## config.mk

```make
export PLATFORM = asap7
export DESIGN_NAME = blur_seq_ctrl
export DESIGN_NICKNAME = d
export VERILOG_FILES = /design/src/rtl/blur_pkg.sv /design/src/rtl/blur_tag_pipe.sv /design/src/rtl/blur_seq_ctrl.sv
export SDC_FILE = /design/constraint.sdc
export NUM_CORES = 1
export LEC_CHECK = 0
export ABC_AREA = 1
export BUFFER_PORTS_ARGS = -buffer_cell BUFx3_ASAP7_75t_R
export CAP_MARGIN = 10
export CORE_MARGIN = 2.5
export CORE_UTILIZATION = 35
export CORNER = BC
export DETAILED_ROUTE_END_ITERATION = 16
export PLACE_DENSITY = 0.53
export SLEW_MARGIN = 20
export SYNTH_ARGS = -nofsm -noshare
export SYNTH_HDL_FRONTEND = slang
export SYNTH_SLANG_ARGS = --single-unit
```

## constraint.sdc

```tcl
# times in ps, capacitances in fF
create_clock -name i_clk -period 230 [get_ports i_clk]
set_input_delay 23 -clock i_clk [delete_from_list [all_inputs] [get_ports i_clk]]
set_output_delay 23 -clock i_clk [all_outputs]
set_load 2 [all_outputs]
```

## src/rtl/blur_pkg.sv

```systemverilog
// Shared types for the blur sequencer and the blur datapath.
package blur_pkg;

  typedef enum logic [2:0] {
    IDLE,
    WAIT_PIX,
    ISSUE_R,
    ISSUE_G,
    ISSUE_B,
    DRAIN
  } state_e;

  typedef enum logic [1:0] {
    RED   = 2'd0,
    GREEN = 2'd1,
    BLUE  = 2'd2
  } colour_e;

  // Byte offsets inside a packed {R,G,B} pixel
  localparam int unsigned R_OFS = 16;
  localparam int unsigned G_OFS = 8;
  localparam int unsigned B_OFS = 0;

  typedef struct packed {
    logic    valid;
    colour_e colour;
    logic    last;
    logic    emit;
  } tag_t;

endpackage

```

## src/rtl/blur_tag_pipe.sv

```systemverilog
// Delays one issue tag per colour by DEPTH cycles so that each colour
// samples the datapath output exactly when its blurred byte appears.
module blur_tag_pipe
  import blur_pkg::*;
#(
  parameter int unsigned DEPTH = 2
) (
  input  logic       i_clk,
  input  logic       i_rst_n,
  input  logic       i_valid,
  input  logic [1:0] i_colour,
  input  logic       i_last,
  input  logic       i_emit,
  output logic       o_cap_r,
  output logic       o_cap_g,
  output logic       o_cap_b,
  output logic       o_last,
  output logic       o_emit
);

  tag_t pipe_q [DEPTH];
  tag_t tail;

  // Shift tags one stage per cycle; stage DEPTH-1 is the capture point
  always_ff @(posedge i_clk or negedge i_rst_n) begin
    if (!i_rst_n) begin
      for (int unsigned i = 0; i < DEPTH; i++) pipe_q[i] <= '0;
    end else begin
      pipe_q[0] <= '{valid: i_valid, colour: colour_e'(i_colour), last: i_last, emit: i_emit};
      for (int unsigned i = 1; i < DEPTH; i++) pipe_q[i] <= pipe_q[i-1];
    end
  end

  assign tail    = pipe_q[DEPTH-1];
  assign o_cap_r = tail.valid && (tail.colour == RED);
  assign o_cap_g = tail.valid && (tail.colour == GREEN);
  assign o_cap_b = tail.valid && (tail.colour == BLUE);
  assign o_last  = tail.last;
  assign o_emit  = tail.emit;

endmodule

```

## src/rtl/blur_seq_ctrl.sv

```systemverilog
// Sequencer between a 24-bit RGB source and the byte-wide 5x5 blur datapath:
// serialises each pixel into R/G/B issues, tracks raster position, captures
// blurred bytes at fixed latency and repacks them into output pixels.
module blur_seq_ctrl
  import blur_pkg::*;
#(
  parameter int unsigned IMG_W    = 640,
  parameter int unsigned IMG_H    = 480,
  parameter int unsigned WARM     = 24,
  parameter int unsigned BLUR_LAT = 2
) (
  input  logic        i_clk,
  input  logic        i_rst_n,
  input  logic        i_start,
  input  logic        i_pix_valid,
  output logic        o_pix_ready,
  input  logic [23:0] i_pix_rgb,
  output logic        o_blur_valid,
  output logic        o_blur_row_end,
  output logic [7:0]  o_blur_pixel,
  input  logic [7:0]  i_blur_pixel,
  output logic        o_out_valid,
  input  logic        i_out_ready,
  output logic [23:0] o_out_rgb,
  output logic        o_frame_done,
  output logic        o_busy
);

  localparam int unsigned CW = (IMG_W > 1) ? $clog2(IMG_W) : 1;
  localparam int unsigned RW = (IMG_H > 1) ? $clog2(IMG_H) : 1;
  localparam int unsigned DW = (BLUR_LAT > 1) ? $clog2(BLUR_LAT) : 1;

  state_e        state_q, state_d;
  logic [CW-1:0] col_q;
  logic [RW-1:0] row_q;
  logic [DW-1:0] drain_q;
  logic [23:0]   pix_q;
  logic [7:0]    r_q, g_q;
  logic [23:0]   out_rgb_q;
  logic          out_valid_q;
  logic          done_q;

  logic          accept, issue, done_set;
  logic          col_last, row_last;
  colour_e       issue_col;
  logic          cap_r, cap_g, cap_b, cap_last, cap_emit;

  assign col_last       = (col_q == CW'(IMG_W - 1));
  assign row_last       = (row_q == RW'(IMG_H - 1));
  assign o_blur_valid   = issue;
  assign o_blur_row_end = issue && col_last;
  assign o_out_valid    = out_valid_q;
  assign o_out_rgb      = out_rgb_q;
  assign o_frame_done   = done_q;
  assign o_busy         = (state_q != IDLE);

  blur_tag_pipe #(.DEPTH(BLUR_LAT)) u_tag_pipe (
    .i_clk    (i_clk),
    .i_rst_n  (i_rst_n),
    .i_valid  (issue),
    .i_colour (issue_col),
    .i_last   (col_last && row_last),
    .i_emit   (col_q >= CW'(WARM)),
    .o_cap_r  (cap_r),
    .o_cap_g  (cap_g),
    .o_cap_b  (cap_b),
    .o_last   (cap_last),
    .o_emit   (cap_emit)
  );

  // Next-state and issue decode
  always_comb begin
    state_d      = state_q;
    o_pix_ready  = 1'b0;
    accept       = 1'b0;
    issue        = 1'b0;
    issue_col    = RED;
    o_blur_pixel = '0;
    done_set     = 1'b0;
    case (state_q)
      IDLE: if (i_start) state_d = WAIT_PIX;
      WAIT_PIX: begin
        o_pix_ready = !out_valid_q || i_out_ready;
        accept      = i_pix_valid && o_pix_ready;
        if (accept) state_d = ISSUE_R;
      end
      ISSUE_R: begin
        issue        = 1'b1;
        issue_col    = RED;
        o_blur_pixel = pix_q[R_OFS +: 8];
        state_d      = ISSUE_G;
      end
      ISSUE_G: begin
        issue        = 1'b1;
        issue_col    = GREEN;
        o_blur_pixel = pix_q[G_OFS +: 8];
        state_d      = ISSUE_B;
      end
      ISSUE_B: begin
        issue        = 1'b1;
        issue_col    = BLUE;
        o_blur_pixel = pix_q[B_OFS +: 8];
        state_d      = DRAIN;
      end
      DRAIN: begin
        // Leave on the cycle the B byte is captured, so the next accept
        // lines up with o_out_valid and the register can never be overwritten.
        if (drain_q == DW'(BLUR_LAT - 1)) begin
          if (cap_last) begin
            state_d  = IDLE;
            done_set = 1'b1;
          end else begin
            state_d = WAIT_PIX;
          end
        end
      end
      default: state_d = IDLE;
    endcase
  end

  // State, pixel latch, drain counter and raster counters
  always_ff @(posedge i_clk or negedge i_rst_n) begin
    if (!i_rst_n) begin
      state_q <= IDLE;
      pix_q   <= '0;
      drain_q <= '0;
      col_q   <= '0;
      row_q   <= '0;
      done_q  <= 1'b0;
    end else begin
      state_q <= state_d;
      done_q  <= done_set;
      if (accept) pix_q <= i_pix_rgb;
      if (state_q == DRAIN && state_d == DRAIN) drain_q <= drain_q + 1'b1;
      else                                      drain_q <= '0;
      if (state_q == ISSUE_B) begin
        if (col_last) begin
          col_q <= '0;
          row_q <= row_last ? '0 : row_q + 1'b1;
        end else begin
          col_q <= col_q + 1'b1;
        end
      end
    end
  end

  // Capture blurred bytes and hold the repacked pixel until the sink takes it
  always_ff @(posedge i_clk or negedge i_rst_n) begin
    if (!i_rst_n) begin
      r_q         <= '0;
      g_q         <= '0;
      out_rgb_q   <= '0;
      out_valid_q <= 1'b0;
    end else begin
      if (cap_r) r_q <= i_blur_pixel;
      if (cap_g) g_q <= i_blur_pixel;
      if (cap_b && cap_emit) begin
        out_rgb_q   <= {r_q, g_q, i_blur_pixel};
        out_valid_q <= 1'b1;
      end else if (out_valid_q && i_out_ready) begin
        out_valid_q <= 1'b0;
      end
    end
  end

endmodule

```

==> key figures, run 1 <==
Logic synthesis
  • Synth top area cells: DFFASRHQNx1, NOR2x1, AO21x1
  • Yosys cell types: 34
  • Post-synthesis area per instance: 0.153 um^2
  • Yosys warns: 1
  • Cells after Synth: 446
  • Post-synth ARST share: 100%
  • Post-synthesis register bit count: 99
  • Synth Flop Type: DFFASRHQNx1
  • Share of the synthesized area in the top cell type: 54.9%
  • Xor and xnor area share after synthesis: 1.92%
  • Post-synthesis simple-gate area fraction: 21.2%
  • Post-synthesis adder-cell area fraction: 0%
  • Main combinational cell family by area after synthesis: simple AND/OR/NAND/NOR gates
  • Yosys top cell by area: DFFASRHQNx1
  • Netlist Area Pre-Place: 68.4 um^2
  • Sequential share of the synthesized area: 54.9%
  • Compound-Gate Fraction of Synth Area: 14.8%

Power and ir drop
  • Cell Pwr Density: 21900 nW/um^2
  • P_leak: 43.3 nW
  • Worst VDD drop: 0.00609 V
  • PnR Total Power: 0.00198 W

Global routing
  • Pin count of the biggest net entering global routing: 36
  • First-pass GRT wire length: 2250 um
  • Total track usage: 4.78%
  • Vias in the first global route: 4389
  • Total gr overflow: 0

Worst setup path
  • RR Endpoint: row_q[5]
  • WP buf/inv: 3
  • Max Fanout on Critical Path: 19
  • Required @ worst endpoint: 207 ps
  • Reg2reg setup slack: 35 ps
  • Reg2reg start: state_q[2]
  • Crit-path max cell delay: 46 ps
  • CP Class: reg -> out
  • R2R depth: 7
  • Type of origin of the critical path: flip-flop
  • Slowest CP cell: DFFASRHQNx1
  • Crit. End Element: primary output
  • Critical path data arrival time: 199 ps
  • Most Frequent Cell on Critical Path: BUFx3
  • Crit-path cells: BUFx3, AND3x2, BUFx6f, OA21x2, BUFx3
  • Top Family by Delay on Critical Path: buffers and inverters

STA
  • Final Hold Vio Count: 0
  • Skew final: 3.76 ps
  • Final worst hold slack: 3.49 ps
  • Max Slew Vio Count: 0
  • Setup Total Neg Slack: 0 ps
  • Final setup violation count: 0
  • Rel. slew slack: 68.1%
  • Maximum clock rate: 4510 MHz
  • RSZ-0062 raised after global routing: yes
  • Fin crit period: 222 ps
  • Final worst-path cycle share: 96.5%
  • Worst Tran Pin Value: 102 ps

Cells and area
  • Fill cell count: 988
  • Register area: 37.5 um^2
  • Share of cells above drive strength 1: 33.6%
  • Fin cells: 807
  • Area of the multi-input gates: 26.5 um^2
  • Core Util, Final: 47.1%
  • Area Growth Syn to Fin: 32.0%
  • # diodes: 0
  • Nets: 737

Floorplanning
  • Initial core utilization: 35.7%
  • Die width: 19.0 um
  • # rows: 51
  • Num ports: 75
  • Die area: 360 um^2
  • Die Y: 19.0 um
  • Core area: 192 um^2

Hold path
  • Hold endpoint: pix_q[17]
  • Hold-critical path depth: 4
  • Hold Crit Class: in -> reg
  • Min-delay src: i_pix_rgb[17]

Placed design
  • GP Congestion: 0.556
  • Port bufs: 74
  • DP HPWL: 1010 um
  • Dpl cells: 709

Clock network
  • Clock Sinks: 99
  • Root buffer selected by CTS: BUFx4
  • H-tree depth: 3
  • Max clock buf depth: 2
  • Worst-path clk slew: 24 ps
  • CTS buffer count: 9
  • Clock latency on the worst-skew pair: 50 ps
  • CTS tree: built

Route
  • WL/cell: 1.74 um
  • DR WL M3: 673 um
  • # DRC: 0
  • Antenna-violating nets left: 0
  • Wire length on M4: 126 um
  • Total wire length: 1410 um
  • Routed vias: 4681
  • DRT Pass-1 Iters: 4
  • Starting DRT DRC Count: 90
  • Drt via density: 5.80
  • M2 WL: 564 um

Status
  • Status: completed

Job
  • MaxCap Viol Count: 0
-- cell usage after synthesis (2+ instances only) --
master / n
AND2x2: 7
AND3x1: 26
AO21x1: 50
AO21x2: 2
AO221x1: 8
AOI21x1: 6
BUFx2: 12
BUFx3: 5
BUFx6f: 2
DFFASRHQNx1: 99
INVx1: 69
INVx2: 3
NAND2x1: 28
NAND2x2: 4
NAND3x1: 5
NAND3x2: 2
NOR2x1: 57
NOR2x2: 5
NOR3x1: 2
OA21x2: 19
OAI21x1: 15
OR3x1: 3
OR4x1: 2
XOR2x2: 5
-- cell usage in the layout, fill, tap and decap left out, drive strengths merged --
| master | count |
|---|---|
| OA21 | 19 |
| OR5 | 1 |
| OR3 | 3 |
| TIEHI | 99 |
| AND4 | 1 |
| XOR2 | 6 |
| CKINVDC | 2 |
| DFFASRHQN | 99 |
| NOR2 | 62 |
| NAND2 | 32 |
| OAI21 | 15 |
| AND2 | 7 |
| INV | 77 |
| AND3 | 27 |
| AOI21 | 6 |
| OR2 | 1 |
| OR4 | 2 |
| AO221 | 8 |
| NOR3 | 3 |
| AO21 | 52 |
| XNOR2 | 2 |
| BUF | 173 |
| NAND3 | 8 |
-- flip-flops by register name, summed over array words and instances, names as in the netlist, 3 cells and up --
name / count
col_q: 10
row_q: 9
g_q: 8
state_q: 3
u_tag_pipe.pipe_q: 8
o_out_rgb: 24
pix_q: 24
r_q: 8
-- cell families after synthesis --
group | after synthesis
buffers and inverters | 92
and+or+nand+nor | 146
other | 1
xor gates and xnor gates | 8
AOI/OAI and AO/OA | 100
DFF | 99
-- worst min-delay path: stages --
cell and delay (ps):
BUFx2 11, BUFx3 11, AND3x1 11, AO21x1 13
-- power by group --
| group | total, W | internal, W | switching (W) |
|---|---|---|---|
| combinational | 0.000751 | 0.000372 | 0.000380 |
| sequential | 0.000827 | 0.000720 | 0.000108 |
| clock | 0.000397 | 0.000147 | 0.000249 |
-- layer usage --
| layer | track usage [%] | share of wire [%] |
|---|---|---|
| M5 | 1.52 | 2.9 |
| M4 | 2.40 | 9.0 |
| M2 | 10.5 | 40 |
| M6 | 0 | 0 |
| M7 | 0 | 0 |
| M3 | 9.01 | 48 |
-- stage by stage --
stage	setup WS [ps]	instance area, um^2
final	8.11	90.3
after global routing	-1.18	90.3
after CTS	1.14	88.8
after detailed placement	33.7	81.3
after global placement	36.8	81.3
after floorplan	54.2	72.7
-- final cells by class --
cell class,count,area share [%]
sequential,99,41.6
tap,102,3.29
clock buffer,10,1.28
clock inverter,6,1.18
inverter,73,3.62
tie,99,4.80
multi-input combinational,255,29.3
timing repair buffer,163,15.0
-- worst max path at each step --
| stage | start | endpoint | slack [ps] | cells past startpoint |
|---|---|---|---|---|
| floorplan | state_q[0] | row_q[2] | 54 | 7 |
| global placement | state_q[1] | row_q[3] | 37 | 5 |
| detailed placement | state_q[1] | row_q[3] | 34 | 5 |
| CTS | state_q[2] | o_pix_ready | 1 | 5 |
| global route | state_q[2] | o_pix_ready | -1 | 5 |
| finish | state_q[2] | o_pix_ready | 8 | 5 |
-- repair_timing --
| action | 4_1_cts | 5_1_grt |
|---|---|---|
| hold buffers | 57 | 7 |
| pin swaps | 2 | 2 |
| setup buffers | 11 | 6 |
| endpoints found under the setup margin | 10 | 10 |
| hold endpoints to repair | 95 | 8 |
| gates resized for setup | 3 | 5 |
| cloned | 0 | 1 |
Note: power is estimated with default switching activity, not from simulation.
==> run 2, diff against run 1 <==
--- a/config.mk
+++ b/config.mk
@@ -12,6 +12,7 @@
 export CORE_UTILIZATION = 35
 export CORNER = BC
 export DETAILED_ROUTE_END_ITERATION = 16
+export MAX_ROUTING_LAYER = M5
 export PLACE_DENSITY = 0.53
 export SLEW_MARGIN = 20
 export SYNTH_ARGS = -nofsm -noshare
==> key figures, run 2 (synthesized netlist as in run 1, its figures left out) <==
STA
  • Max Slew Vio Count: 0
  • Final WS setup: 6.06 ps
  • Final Hold Vio Count: 0
  • Setup Total Neg Slack: 0 ps
  • Rel. slew slack: 67.5%
  • Worst Tran Pin Value: 104 ps
  • Final worst-path cycle share: 97.4%
  • Skew final: 4.19 ps
  • Final worst hold slack: 1.91 ps
  • RSZ-0062 raised after global routing: yes
  • Maximum clock rate: 4470 MHz
  • Final setup violation count: 0
  • Fin crit period: 224 ps

Global routing
  • Total track usage: 6.04%
  • Pin count of the biggest net entering global routing: 36
  • Vias in the first global route: 4274
  • Total gr overflow: 0
  • First-pass GRT wire length: 2170 um

Worst setup path
  • Critical path data arrival time: 201 ps
  • Crit-path max cell delay: 46 ps
  • Crit. End Element: primary output
  • Critical path origin: state_q[0]
  • Worst setup endpoint: o_pix_ready
  • Max Fanout on Critical Path: 10
  • Reg2reg setup slack: 37 ps
  • R2R depth: 6
  • Reg2reg start: state_q[0]
  • Slowest CP cell: DFFASRHQNx1
  • Type of origin of the critical path: flip-flop
  • Required @ worst endpoint: 207 ps
  • RR Endpoint: pix_q[7]
  • CP Class: reg -> out
  • Crit-path cells: BUFx6f, INVx2, AND3x2, BUFx6f, OA21x2, BUFx3
  • Most Frequent Cell on Critical Path: BUFx6f

Hold path
  • Hold Crit Class: in -> reg

Clock network
  • CTS tree: built
  • Max clock buf depth: 2
  • Clock latency on the worst-skew pair: 50 ps
  • Clock Sinks: 99
  • Worst-path clk slew: 24 ps
  • CTS buffer count: 9
  • Root buffer selected by CTS: BUFx4
  • H-tree depth: 3

Placed design
  • DP HPWL: 1010 um
  • DP Area: 81.3 um^2
  • GP Congestion: 0.592
  • Setup WS pre-CTS: 34.0 ps
  • Dpl cells: 709
  • Port bufs: 74

Power and ir drop
  • Worst VDD drop: 0.00534 V
  • Cell Pwr Density: 22500 nW/um^2
  • P_leak: 42.7 nW

Floorplanning
  • Die area: 360 um^2
  • Die Y: 19.0 um
  • Core area: 192 um^2
  • Num ports: 75
  • Initial core utilization: 35.7%
  • Die width: 19.0 um
  • # rows: 51

Route
  • WL/cell: 1.75 um
  • Antenna-violating nets left: 0
  • M2 WL: 556 um
  • DRT Pass-1 Iters: 4
  • # DRC: 0
  • Starting DRT DRC Count: 105
  • DR WL M3: 654 um
  • Wire length on M4: 136 um
  • Total wire length: 1400 um
  • Routed vias: 4646
  • Drt via density: 5.81

Cells and area
  • Share of cells above drive strength 1: 32.7%
  • Final Cell Area: 89.8 um^2
  • Nets: 729
  • Area Growth Syn to Fin: 31.3%
  • Fin cells: 799
  • Most frequent cells in the layout: DFFASRHQNx1, TIEHIx1, BUFx3
  • # diodes: 0

Job
  • MaxCap Viol Count: 0

Status
  • Status: completed
==> run 2: cell types whose count changed in the layout (fill, tap and decap cells not counted) <==
cell    change
BUFx2       -7
BUFx3       -2
BUFx12      +1
BUFx8       +1
AND3x1      +1
BUFx6f      +1
INVx5       -2
AND3x4      -1
==> run 2: critical path: cells and delay by family, from the launching register on <==
kind | cells | cell delay, ps
compound gates | 1 | 17
buf+inv | 4 | 58
flops | 1 | 46
simple gates | 1 | 26
==> run 2: metal layers <==
| metal | track usage, % | up-vias | share of wire (%) |
|---|---|---|---|
| M5 | 1.62 | 0 | 3.4 |
| M2 | 9.84 | 2612 | 40 |
| M3 | 8.88 | 189 | 47 |
| M7 | - | - | 0 |
| M1 | - | 1801 | - |
| M6 | - | 0 | 0 |
| M4 | 2.41 | 44 | 9.7 |
==> run 2: per-stage QoR <==
stage               total power (W)  util (%)
floorplan                   0.00139         -
global placement            0.00152      42.4
detailed placement          0.00152      42.4
CTS                         0.00199      46.2
global route                0.00209      46.8
finish                      0.00202      46.8
==> run 2: how the worst min path moves through the flow <==
stage / start / cells after the start / to / slack, ps
2_1_floorplan: i_rst_n / 0 / col_q[0] / 6
3_3_place_gp: i_out_ready / 2 / o_out_valid / 31
3_5_place_dp: i_out_ready / 2 / o_out_valid / 31
4_1_cts: i_pix_rgb[22] / 4 / pix_q[22] / 0.4
5_1_grt: i_pix_rgb[14] / 4 / pix_q[14] / 0.1
6_report: i_pix_rgb[13] / 4 / pix_q[13] / 2
==> run 2: layout make-up <==
class	count	area, um^2
fillers	959	102
flip-flops and latches	99	37.5
multi-input cells	255	26.3
repair buffers	155	13.0
tie cells	99	4.33
inverters	73	3.27
well taps	102	2.97
clock buffers	12	1.56
clock inverters	4	0.860
==> run 2: repair_timing <==
action                     in CTS  in global routing
gates cloned                    0                  1
hold buffers                   55                  2
setup buffers                   8                  8
hold endpoints to repair       94                  2
gates resized for setup         2                  5
pin swaps                       1                  1
setup endpoints to repair      10                 10
==> run 2: report_power, final <==
group | leakage [nW] | internal (W) | switching, W
clock | 1.65 | 0.000188 | 0.000238
combinational | 30.5 | 0.000385 | 0.000383
sequential | 10.6 | 0.000720 | 0.000106
total | 42.7 | 0.00129 | 0.000727
